`src/rtl/truth_table_sweeper.sv`:
```
// Sweeps all 2**N_IN vectors into a function-under-test, DWELL cycles each; done registers 2**N_IN*DWELL+1 cycles after start.
// No backpressure: start is taken only in IDLE and dropped otherwise. SWEEP_MISMATCH_EN adds the mismatch_cnt output.
module truth_table_sweeper #(
   parameter int                  N_IN     = 4,
   parameter int                  DWELL    = 2,
   parameter logic [2**N_IN-1:0]  EXPECTED = '0
) (
   input  logic                clk,
   input  logic                rst_n,
   input  logic                start,
   input  logic                f_in,
   output logic [N_IN-1:0]     vec_out,
   output logic                busy,
   output logic                done,
   output logic [2**N_IN-1:0]  table_out,
   output logic                match
`ifdef SWEEP_MISMATCH_EN
   ,
   output logic [N_IN:0]       mismatch_cnt
`endif
);

   localparam int NV = 2**N_IN;
   localparam int DW = (DWELL > 1) ? $clog2(DWELL) : 1;

   if (DWELL < 1) begin : g_bad_dwell
      $error("truth_table_sweeper: DWELL must be at least 1");
   end

   typedef enum logic [1:0] {S_IDLE, S_SETTLE, S_DONE} state_t;

   state_t          state_q, state_d;
   logic [N_IN-1:0] idx_q, idx_d;
   logic [DW-1:0]   dwell_q, dwell_d;
   logic [NV-1:0]   table_q, table_d;
   logic            done_q, done_d;
   logic            match_q, match_d;

`ifdef SWEEP_MISMATCH_EN
   logic [N_IN:0]   mism_q, mism_d;
   logic [N_IN:0]   popcnt;
   logic [NV-1:0]   diff;

   always_comb begin
      diff   = table_q ^ EXPECTED;
      popcnt = '0;
      for (int i = 0; i < NV; i++) begin
         popcnt = popcnt + {{N_IN{1'b0}}, diff[i]};
      end
   end
`endif

   always_comb begin
      state_d = state_q;
      idx_d   = idx_q;
      dwell_d = dwell_q;
      table_d = table_q;
      done_d  = 1'b0;
      match_d = match_q;
`ifdef SWEEP_MISMATCH_EN
      mism_d  = mism_q;
`endif
      case (state_q)
         S_IDLE: begin
            if (start) begin
               state_d = S_SETTLE;
               idx_d   = '0;
               dwell_d = DW'(DWELL - 1);
               table_d = '0;
               match_d = 1'b0;
`ifdef SWEEP_MISMATCH_EN
               mism_d  = '0;
`endif
            end
         end
         S_SETTLE: begin
            if (dwell_q != '0) begin
               dwell_d = dwell_q - 1'b1;
            end else begin
               // Last cycle of the dwell window: the FUT output has had DWELL cycles to settle.
               table_d[idx_q] = f_in;
               if (idx_q == {N_IN{1'b1}}) begin
                  state_d = S_DONE;
               end else begin
                  idx_d   = idx_q + 1'b1;
                  dwell_d = DW'(DWELL - 1);
               end
            end
         end
         S_DONE: begin
            state_d = S_IDLE;
            done_d  = 1'b1;
            match_d = (table_q == EXPECTED);
`ifdef SWEEP_MISMATCH_EN
            mism_d  = popcnt;
`endif
         end
         default: state_d = S_IDLE;
      endcase
   end

   always_ff @(posedge clk or negedge rst_n) begin
      if (!rst_n) begin
         state_q <= S_IDLE;
         idx_q   <= '0;
         dwell_q <= '0;
         table_q <= '0;
         done_q  <= 1'b0;
         match_q <= 1'b0;
`ifdef SWEEP_MISMATCH_EN
         mism_q  <= '0;
`endif
      end else begin
         state_q <= state_d;
         idx_q   <= idx_d;
         dwell_q <= dwell_d;
         table_q <= table_d;
         done_q  <= done_d;
         match_q <= match_d;
`ifdef SWEEP_MISMATCH_EN
         mism_q  <= mism_d;
`endif
      end
   end

   // Vector drive is decoded from state so an async reset clears it in the same cycle.
   assign vec_out   = (state_q == S_SETTLE) ? idx_q : '0;
   assign busy      = (state_q == S_SETTLE);
   assign done      = done_q;
   assign table_out = table_q;
   assign match     = match_q;
`ifdef SWEEP_MISMATCH_EN
   assign mismatch_cnt = mism_q;
`endif

endmodule
```
`config.mk`:
```
export PLATFORM = asap7
export DESIGN_NAME = truth_table_sweeper
export DESIGN_NICKNAME = d
export VERILOG_FILES = /design/src/rtl/truth_table_sweeper.sv
export SDC_FILE = /design/constraint.sdc
export NUM_CORES = 1
export LEC_CHECK = 0
export BUFFER_PORTS_ARGS = -buffer_cell BUFx2_ASAP7_75t_R
export CORE_MARGIN = 1
export CORE_UTILIZATION = 38
export CORNER = BC
export DETAILED_ROUTE_END_ITERATION = 10
export MAX_ROUTING_LAYER = M5
export SLEW_MARGIN = 25
export SYNTH_ARGS = -nofsm -noshare
export SYNTH_HDL_FRONTEND = slang
export SYNTH_SLANG_ARGS = --single-unit
```
`constraint.sdc`:
```
# times in ps, capacitances in fF
create_clock -name clk -period 380 [get_ports clk]
set_input_delay 38 -clock clk [delete_from_list [all_inputs] [get_ports clk]]
set_output_delay 38 -clock clk [all_outputs]
set_load 0.5 [all_outputs]
```
**Yosys cells after proc, flatten, opt, wreduce, memory -nomap -nowiden**

Index checks and enable logic that the tools add are counted.

- Reduce and logical (&&, ||, !) cells: 10
- Add/subtract/negate cells: 2
- Bitwise operators: 0
- Muxes and demuxes: 22
- Shift-type cells: 0
- Order comparisons: 2
- Multiply operators: 0
- Eq/ne operators: 7
- Divide/modulo/power cells: 0

Operators with widths:

| operator | count |
|---|---|
| $mux W16 | 2 |
| $pmux W16 S2 | 1 |
| $bwmux W16 | 1 |
| $logic_not A16 Y1 | 1 |
| $mux W4 | 4 |
| $pmux W4 S2 | 1 |
| $mux W1 | 6 |
| $mux W2 | 3 |
| $ne A2 B2 Y1 const B | 3 |
| $reduce_and A3 Y1 | 2 |
| $lt A4 B5 Y1 const B | 1 |
| $add A4 B1 Y4 const B | 1 |
| $demux W1 S4 | 1 |
| $eq A4 B4 Y1 const B | 1 |
| $ge A4 B1 Y1 const B | 1 |
| $pmux W1 S2 | 2 |
| $pmux W2 S2 | 1 |
| $reduce_and A2 Y1 | 2 |
| $reduce_and A4 Y1 | 1 |
| $reduce_bool A2 Y1 | 2 |
| $eq A2 B1 Y1 const B | 1 |
| $eq A2 B2 Y1 const B | 1 |
| $logic_not A2 Y1 | 1 |
| $ne A2 B1 Y1 const B | 1 |
| other kinds (2) | 2 |

- Input bits: 4
- Memories kept: 0
- Bits in latches: 0
- ROM bits: 0
- Flip-flop bits (word level): 25
- Bits in writable memories: 0

**Longest topological paths before layout**

Gate-level depths: netlist (run 1).

- Depth after elaboration: 7
- Mapped depth: 6
- Depth with buffers taken out: 4

**Worst setup path after synthesis (run 1)**

No wires, ideal clock.

- Path kind: register to register
- Start point: reg state_q[0]
- End point: reg table_q[10], in the netlist table_out[10]
- Required time: 364.4 ps
- Arrival time: 151.0 ps
- Stages on the path, launching flop included: 7
- Setup time: 15.6 ps
- Slack: 213.4 ps
- Clock period less this slack: 166.6 ps
- Cell sequence: DFFASRHQNx1 -> BUFx6f -> AND2x4 -> AO21x2 -> BUFx6f -> OA211x2 -> OAI22x1

- Cells in the longest elaborated chain, start to end: 3

Ends and longest elaborated chain:

| item | RTL line | text |
|---|---|---|
| start: declaration | 32 | `state_t state_q, state_d;` |
| start signal: assignment | 114 | `state_q <= state_d;` |
| $eq A2 B1 Y1 or $logic_not A2 Y1 (tied branches) | 63 | `case (state_q)` |
| $ne A2 B2 Y1 (no line) or $reduce_bool A2 Y1 (tied branches) | n/a |  |
| $reduce_and A3 Y1 (no line) | n/a |  |
| end signal: assignment | 117 | `table_q <= table_d;` |
| end: declaration | 35 | `logic [NV-1:0] table_q, table_d;` |

Parallel ways exist; a longest one is shown, timed or not.
A chain may end at the register's enable or synchronous reset.

**Final worst setup path (run 1)**

- Start point: reg state_q[0]
- End point: out busy

- Cells in the longest elaborated chain, start to end: 1

Ends and longest elaborated chain:

| item | RTL line | text |
|---|---|---|
| $eq A2 B1 Y1 | 128 | `assign busy = (state_q == S_SETTLE);` |
| end: declaration | 13 | `output logic busy,` |

No other way between the ends.

==> results.md, run 1 <==
- Status: complete, no violations
- Register-to-register setup slack: 135 ps
- Port bufs: 26
- Worst skew pair latency: 38 ps
- # DRC: 0
- Worst-case clock buffer depth: 2
- Final TNS setup: 0 ps
- Worst R2R End: table_out[9]$_DFFE_PN0P_
- Share of cells above drive strength 1: around 28%
- FF-to-FF Start: state_q[0]$_DFFE_PN0P_
- Die width: 9.58 um
- Total GRT Usage: 8.49%
- Rel. slew slack: about two thirds
- M2 Wirelength: 182 um
- Cells after synthesis: 159
- Lkg Pwr: between 10 and 15 nW
- Final Skew: 3.96 ps
- Hold buffers post-CTS: 0
- Drt total wl: about 470 um
- Core area: about 55 um^2
- Layout Utilization: 47.4%
- Count of antenna diodes in the layout: 0
- M4 routed WL: 45 um
- Sequential fraction of the synthesis area: 43.4%
- CP max FO: 20
- Largest net degree at the start of global routing: 30
- Total gr overflow: 0
- CTS tree: built
- Number of global-route vias before repair: 1510
- Crit path time final: around 260 ps
- Global placement routability congestion: 0.567
- Max Clk Rate: 3780 MHz
- Number of library cell types mapped by synthesis: 25
- Cell Area, Synth: 21.9 um^2
- CTS sink count: 25
- Via/cell ratio: 6.33
- Nets: 208
- Worst slew pin tran: between 100 and 150 ps
- Final HPWL DP: 351 um
- Placement Rows: 27
- Post-DRT Antenna Nets: 0
- WL/cell: 1.82 um
- Worst R2R Path Depth: 4
- M3 Wirelength: about 230 um
- Post-CTS sizing: 0
- Clock-pin slew on the worst setup and hold paths: 33 ps
- Max-Cap Viols: 0
- Hold Violations, Final: 0
- Peak VDD IR: 3730 uV
- First-pass GRT wire length: 746 um
- Crit Path Category: reg -> out
- Root buffer cell: BUFx2
- Final critical-path share of the clock period: 69.6%
- Initial core utilization: 39.9%
- DR pass1 iterations: 3
- Worst EP arrival: between 200 and 250 ps
- Num CTS Buffers: 3
- Vias after detailed routing: around 1600
- CP required: around 340 ps
- Die height: 9.58 um
- Post-synthesis register bit count: 25
- CP endpoint kind: primary output
- Setup violations, final: 0
- Final hold slack: approximately 4.7 ps
- Pwr dens: 22100 mW/mm^2
- Synth-to-Final Area Change: 18.6%
- CP startpoint kind: flop
- Max-slew violations: 0
- H-tree depth: 1
- Post-CTS Setup Repair Bufs: 0
- Syn_area_per_cell: 0.137 um^2
- Die area: 91.8 um^2
- I/O pin count: 27
- RSZ-0062 raised after global routing: false
- Iteration-0 DRC count of the detailed router: 76
- Tightest Hold Check Type: in -> async
- Yosys synthesis warning count: 1
-- cell type report --
| type | instances | area, um^2 |
|---|---|---|
| Multi-Input combinational cell | 95 | 10.2 |
| Inverter | 27 | 1.18 |
| Clock buffer | 4 | 0.452 |
| Tap cell | 54 | 1.57 |
| Timing Repair Buffer | 27 | 1.98 |
| Tie cell | 25 | 1.09 |
| Fill cell | 299 | 28.8 |
| Sequential cell | 25 | 9.48 |
-- report_power, final --
group	leakage (nW)	switching, W	internal (W)	total [W]
Sequential	2.67	0.0000701	0.000134	0.000204
Combinational	8.87	0.000148	0.000160	0.000308
Clock	0.359	0.0000308	0.0000287	0.0000595
Total	11.9	0.000249	0.000322	0.000572
-- kinds of logic after synthesis --
family                 Yosys count  share of synthesized area (%)
AND/OR/NAND/NOR                 51                           21.8
AO/OA/AOI/OAI                   44                           24.7
buffers and inverters           38                           9.94
flip-flops                      25                           43.4
other                            1                          0.200
-- flip-flops by register name, indices dropped and copies added (netlist names) --
signal and cells:
state_q 2, idx_q 4, dwell_q 1, table_out 16, done 1, match 1
-- Yosys cell counts --
cell	count	share of area, %
OR4x1	2	0.93
AOI22x1	1	0.67
AND2x4	1	0.67
OR2x2	1	0.40
NAND2x1	7	2.8
NOR2x1	3	1.2
AND3x1	14	5.6
AO21x2	1	0.47
BUFx6f	2	1.3
AND5x1	2	1.1
TIEHIx1	1	0.20
INVx1	27	5.4
OA21x2	3	1.4
AO21x1	4	1.6
BUFx3	3	1.2
OAI21x1	1	0.53
OAI22x1	14	9.3
BUFx2	6	2.0
DFFASRHQNx1	25	43
AOI21x1	2	1.1
OA211x2	16	8.5
AO32x1	2	1.1
AND4x1	11	5.1
OR3x1	6	2.4
AND2x2	4	1.6
-- through the flow --
| step | power [W] | std cells | cell area [um^2] | worst slack (ps) |
|---|---|---|---|---|
| after floorplan | 0.000462 | 183 | 22.9 | 213 |
| after global placement | 0.000514 | 253 | 25.5 | 149 |
| after detailed placement | 0.000515 | 253 | 25.5 | 146 |
| after CTS | 0.000573 | 257 | 25.9 | 120 |
| after global routing | 0.000593 | 257 | 25.9 | 108 |
| final | 0.000572 | 257 | 25.9 | 115 |
-- critical path, stage by stage, from the launching register on --
cell and delay, ps:
DFFASRHQNx1 87, INVx1 51, NAND2x1 26, INVx1 8, BUFx2 14
-- how the worst max path moves through the flow --
| stage | from | endpoint | slack, ps |
|---|---|---|---|
| 4_1_cts | state_q[0]$_DFFE_PN0P_ | busy | 120 |
| 5_1_grt | state_q[0]$_DFFE_PN0P_ | busy | 108 |
| 3_3_place_gp | state_q[0]$_DFFE_PN0P_ | table_out[9]$_DFFE_PN0P_ | 149 |
| 6_report | state_q[0]$_DFFE_PN0P_ | busy | 115 |
| 3_5_place_dp | state_q[0]$_DFFE_PN0P_ | table_out[9]$_DFFE_PN0P_ | 146 |
| 2_1_floorplan | state_q[0]$_DFFE_PN0P_ | table_out[10]$_DFFE_PN0P_ | 213 |
-- placed cells by master (no fill, tap or decap), types with 2 or more instances in the layout --
cell type | netlist | routed
AND2x2 | 4 | 4
AND3x1 | 14 | 14
AND4x1 | 11 | 11
AND5x1 | 2 | 2
AO21x1 | 4 | 4
AO32x1 | 2 | 2
AOI21x1 | 2 | 2
BUFx2 | 6 | 29
DFFASRHQNx1 | 25 | 25
INVx1 | 27 | 27
NAND2x1 | 7 | 7
NOR2x1 | 3 | 3
OA211x2 | 16 | 16
OA21x2 | 3 | 3
OAI22x1 | 14 | 14
OR3x1 | 6 | 6
OR4x1 | 2 | 2
TIEHIx1 | 1 | 25
-- routing by layer --
metal | GRT usage, % | up-vias | share of wire [%]
M1 | - | 631 | -
M2 | 15.6 | 877 | 39
M3 | 12.4 | 105 | 48
M4 | 1.73 | 15 | 9.6
M5 | 2.10 | 0 | 3.2
M6 | - | 0 | 0
M7 | - | - | 0
No activity file was read; power rests on OpenSTA's default activity.
==> inputs of run 2 (changes only) <==
==> constraint.sdc (replaced) <==
# times in ps, capacitances in fF
create_clock -name clk -period 230 [get_ports clk]
set_input_delay 23 -clock clk [delete_from_list [all_inputs] [get_ports clk]]
set_output_delay 23 -clock clk [all_outputs]
set_load 0.5 [all_outputs]
==> run 2 against run 1 <==
Combinational power up 82%. Core utilization up 0.48 points. Highest routed layer unchanged. Via count up 2.5%. Worst setup slack worse by 85 ps. Worst hold slack worse by 2.6 ps. Clock power up 19%. Die area unchanged. Non-clock buffer count up 5. Critical endpoint is now vec_out[1]. First-iteration DRC count down 67%. Critical path type unchanged. Largest cell class unchanged. Final cell count up 1.9%. Clock skew down 0.52 ps.
==> results.md, run 2 (synthesized netlist as in run 1, its figures left out) <==
- Most frequent cells in the layout: 31 x BUFx2, 27 x INVx1, 25 x DFFASRHQNx1, 25 x TIEHIx1, 16 x OA211x2
- Max-slew violations: 0
- M4 routed WL: 32 um
- Drt total wl: 471 um
- DP Cell Count: 257
- I/O pin count: 27
- Initial core utilization: 39.9%
- Placement Rows: 27
- Max-Cap Viols: 0
- Total gr overflow: 0
- CTS sink count: 25
- Hold Violations, Final: 0
- Global placement routability congestion: between 0.5 and 0.6
- Max Clk Rate: about 5000 MHz
- Final critical-path share of the clock period: around 87%
- Worst-case clock buffer depth: 2
- Worst Setup SP: idx_q[1]$_DFFE_PN0P_
- Max FFs per register: 16
- Commonest non-fill, non-tap cell in the layout: BUFx2
- Lkg Pwr: 12.1 nW
- WL/cell: 1.80 um
- Nets: 213
- Num CTS Buffers: 3
- Peak VDD IR: ~5800 uV
- Worst slew pin tran: 86.0 ps
- Rel. slew slack: 73.1%
- Via/cell ratio: between 6 and 7
- First-pass GRT wire length: 758 um
- Post-DRT Antenna Nets: 0
- CP max FO: 11
- DR pass1 iterations: 4
- Status: complete, no violations
- Root buffer cell: BUFx2
- Worst EP arrival: 176 ps
- Iteration-0 DRC count of the detailed router: 25
- CTS tree: built
- Final Skew: 3.44 ps
- FF-to-FF Start: state_q[0]$_DFFE_PN0P_
- Port bufs: 26
- Final HPWL DP: 354 um
- Worst skew pair latency: 36 ps
- Core area: roughly 55 um^2
- M3 Wirelength: 227 um
- Number of global-route vias before repair: 1505
- Largest net degree at the start of global routing: 29
- CP startpoint kind: flop
- Setup violations, final: 0
- Design area: 26.2 um^2
- H-tree depth: 1
- Final TNS setup: 0 ps
- M2 Wirelength: 200 um
- Finished Layout Cells: 262
- Vias after detailed routing: 1669
- Dpl cell area: ~26 um^2
- Synth-to-Final Area Change: 19.8%
- Clock-pin slew on the worst setup and hold paths: ~31 ps
- Die width: 9.58 um
- CP endpoint kind: primary output
- Post-CTS sizing: 0
- Pwr dens: 35600 mW/mm^2
- # DRC: 0
- Total GRT Usage: 8.64%
- Count of antenna diodes in the layout: 0
- Crit path time final: 199 ps
- Die height: 9.58 um
- Die area: 91.8 um^2
- Share of cells above drive strength 1: 29.8%
- Crit Path Category: reg -> out
- Tightest Hold Check Type: in -> async
- CP required: ~210 ps
- RSZ-0062 raised after global routing: false
-- run 2: routing by layer --
| layer | vias to the layer above | share of wire [%] | global-route usage (%) |
|---|---|---|---|
| M1 | 641 | - | - |
| M2 | 925 | 42 | 16.6 |
| M3 | 91 | 48 | 12.4 |
| M4 | 12 | 6.8 | 1.46 |
| M5 | 0 | 2.3 | 1.95 |
| M6 | 0 | 0 | - |
| M7 | - | 0 | - |
-- run 2: worst paths after layout --
check                      slack (ps)  depth (start not counted)                        end
max                                31                          3                 vec_out[1]
max in group asynchronous         203                          2     state_q[1]$_DFFE_PN0P_
min in group clk                    5                          3          match$_DFFE_PN0P_
max reg2reg                        37                          4   table_out[1]$_DFFE_PN0P_
min                                 2                          2  table_out[10]$_DFFE_PN0P_
min reg2reg                        41                          1  table_out[10]$_DFFE_PN0P_
-- run 2: what timing repair did --
item	in CTS	in global routing
hold buffers	1	0
endpoints found under the hold margin	25	0
setup buffers	0	0
-- run 2: power by group --
group	internal (W)	total [W]	switching [W]
logic	0.000277	0.000561	0.000284
registers	0.000221	0.000299	0.0000786
clock network	0.0000234	0.0000708	0.0000474
-- run 2: critical path: stages (launching register included) --
cell	delay (ps)
DFFASRHQNx1	70
INVx1	32
AND3x1	24
BUFx2	13
-- run 2: cell type report --
type	count	area, um^2
fillers	335	28.5
multi-input cells	95	10.2
flip-flops and latches	25	9.48
repair buffers	32	2.41
well taps	54	1.57
inverters	27	1.18
tie cells	25	1.09
clock buffers	4	0.292
-- run 2: metrics by stage --
step	setup WS (ps)	total power, W	util [%]	hold slack [ps]
global placement	48.0	0.000865	47.2	36.9
finish	30.5	0.000931	47.9	2.12
global route	23.2	0.000970	47.9	3.01
floorplan	63.4	0.000764	-	6.10
CTS	30.1	0.000936	47.9	4.33
detailed placement	43.3	0.000867	47.2	37.4
==> inputs of run 3 (changes only) <==
--- a/config.mk
+++ b/config.mk
@@ -9,6 +9,7 @@
 export CORE_MARGIN = 1
 export CORE_UTILIZATION = 38
 export CORNER = BC
+export CTS_BUF_LIST = BUFx2_ASAP7_75t_R BUFx4_ASAP7_75t_R BUFx8_ASAP7_75t_R
 export DETAILED_ROUTE_END_ITERATION = 10
 export MAX_ROUTING_LAYER = M5
 export SLEW_MARGIN = 25
==> constraint.sdc (replaced) <==
# times in ps, capacitances in fF
create_clock -name clk -period 210 [get_ports clk]
set_input_delay 21 -clock clk [delete_from_list [all_inputs] [get_ports clk]]
set_output_delay 21 -clock clk [all_outputs]
set_load 0.5 [all_outputs]
==> run 3 against run 2 <==
Total power is 10% higher. Non-clock buffer count is 2 higher. Combinational power is 11% higher. First-iteration DRC count is 24% higher. Highest routed layer unchanged.
==> results.md, run 3 (synthesized netlist as in run 1, its figures left out) <==
- Pwr dens: 39100 mW/mm^2
- Total gr overflow: 0
- Final critical-path share of the clock period: 96.3%
- Final HPWL DP: 353 um
- Placement Rows: 27
- Worst EP arrival: roughly 180 ps
- Synth-to-Final Area Change: 20.5%
- Cell family with most CP delay: buffers and inverters
- Final TNS setup: 0 ps
- Design area: around 26 um^2
- Num CTS Buffers: 3
- H-tree depth: 1
- CP required: between 150 and 200 ps
- Die height: 9.58 um
- M2 Wirelength: 193 um
- Max-Cap Viols: 0
- Setup violations, final: 0
- Post-DRT Antenna Nets: 0
- Worst skew pair latency: about 37 ps
- Die area: between 90 and 100 um^2
- Worst path max stage delay: between 50 and 60 ps
- Finished Layout Cells: 264
- First-pass GRT wire length: ~770 um
- M4 routed WL: ~43 um
- CTS sink count: 25
- CP Cell Sequence: INVx1 -> BUFx3 -> AND3x1 -> BUFx2
- Count of antenna diodes in the layout: 0
- Total GRT Usage: 8.72%
- Crit path time final: 202 ps
- Global placement routability congestion: 0.571
- Max-slew violations: 0
- Core area: between 50 and 60 um^2
- Post-CTS sizing: 0
- RSZ-0062 raised after global routing: false
- DP Cell Count: 257
- Share of cells above drive strength 1: 30.5%
- Iteration-0 DRC count of the detailed router: 31
- Commonest non-fill, non-tap cell in the layout: BUFx2
- Register-to-register setup slack: around 23 ps
- Vias after detailed routing: 1722
- Die width: 9.58 um
- Drt total wl: 472 um
- WL/cell: 1.79 um
- Worst-case clock buffer depth: 2
- CP startpoint kind: flop
- Max Clk Rate: between 4000 and 5000 MHz
- Final Skew: 3.69 ps
- Worst slew pin tran: 85.2 ps
- CP endpoint kind: primary output
- Tightest Hold Check Type: in -> async
- CP max stage cell: DFFASRHQNx1
- Nets: 215
- Peak VDD IR: 6800 uV
- Hold Violations, Final: 0
- M3 Wirelength: 223 um
- Port bufs: 26
- Lkg Pwr: around 12 nW
- Largest net degree at the start of global routing: 29
- Worst Path Buf+Inv: 3
- Status: complete, no violations
- Number of global-route vias before repair: 1536
- Root buffer cell: BUFx2
- Most frequent cells in the layout: 32 x BUFx2, 27 x INVx1, 25 x DFFASRHQNx1, 25 x TIEHIx1, 16 x OA211x2
- # DRC: 0
- DR pass1 iterations: 4
- Rel. slew slack: about three quarters
- CTS tree: built
- CP max FO: 8
- Clock-pin slew on the worst setup and hold paths: 32 ps
- Max FFs per register: 16
- I/O pin count: 27
- Crit Path Category: reg -> out
- Overall power: 0.00103 W
- Initial core utilization: 39.9%
- Via/cell ratio: roughly 6.5
- Dpl cell area: 25.8 um^2
==> run 3: path summary, 6_finish.rpt <==
check / start / end / cells after the start
worst min register to register: table_out[0]$_DFFE_PN0P_ / table_out[0]$_DFFE_PN0P_ / 1
worst min-delay path: rst_n / table_out[15]$_DFFE_PN0P_ / 2
worst max register to register: state_q[0]$_DFFE_PN0P_ / table_out[6]$_DFFE_PN0P_ / 4
worst max-delay path: state_q[0]$_DFFE_PN0P_ / vec_out[1] / 4
min in group clk: start / match$_DFFE_PN0P_ / 4
max in group asynchronous: rst_n / match$_DFFE_PN0P_ / 2
==> run 3: repair_timing <==
item	4_1_cts	5_1_grt
endpoints found under the setup margin	0	1
endpoints found under the hold margin	25	1
setup buffers	0	1
hold buffers	1	1
==> run 3: power by group <==
part | leakage [nW] | total, W | switching (W) | internal (W)
combinational | 9.36 | 0.000623 | 0.000316 | 0.000306
sequential | 2.67 | 0.000325 | 0.0000834 | 0.000242
clock | 0.174 | 0.0000810 | 0.0000553 | 0.0000257
total | 12.2 | 0.00103 | 0.000455 | 0.000574
==> run 3: per-stage QoR <==
stage          hold slack [ps]  util, %  setup slack, ps
6_report               0.00731     48.1             7.68
5_1_grt                   1.46     48.1             1.90
4_1_cts                   1.03     47.9             4.57
3_5_place_dp              36.0     47.2             27.8
3_3_place_gp              35.0     47.2             30.0
2_1_floorplan             4.10        -             43.4
==> run 3: final cells by class <==
type	count	area, um^2
flip-flops and latches	25	9.48
fillers	327	28.4
tie cells	25	1.09
repair buffers	34	2.57
multi-input cells	95	10.2
inverters	27	1.18
clock buffers	4	0.292
well taps	54	1.57
==> run 3: worst reg2reg max path: stages (launching register included) <==
cell	delay, ps
DFFASRHQNx1	60
BUFx3	30
OR3x1	31
OR4x1	42
OAI22x1	16
==> run 3: per-layer routing <==
layer	part of all wire [%]	vias to the layer above	global-route usage, %
M3	47	116	12.2
M6	0	0	-
M5	2.5	0	2.10
M1	-	645	-
M7	0	-	-
M4	9.1	17	1.64
M2	41	944	16.9
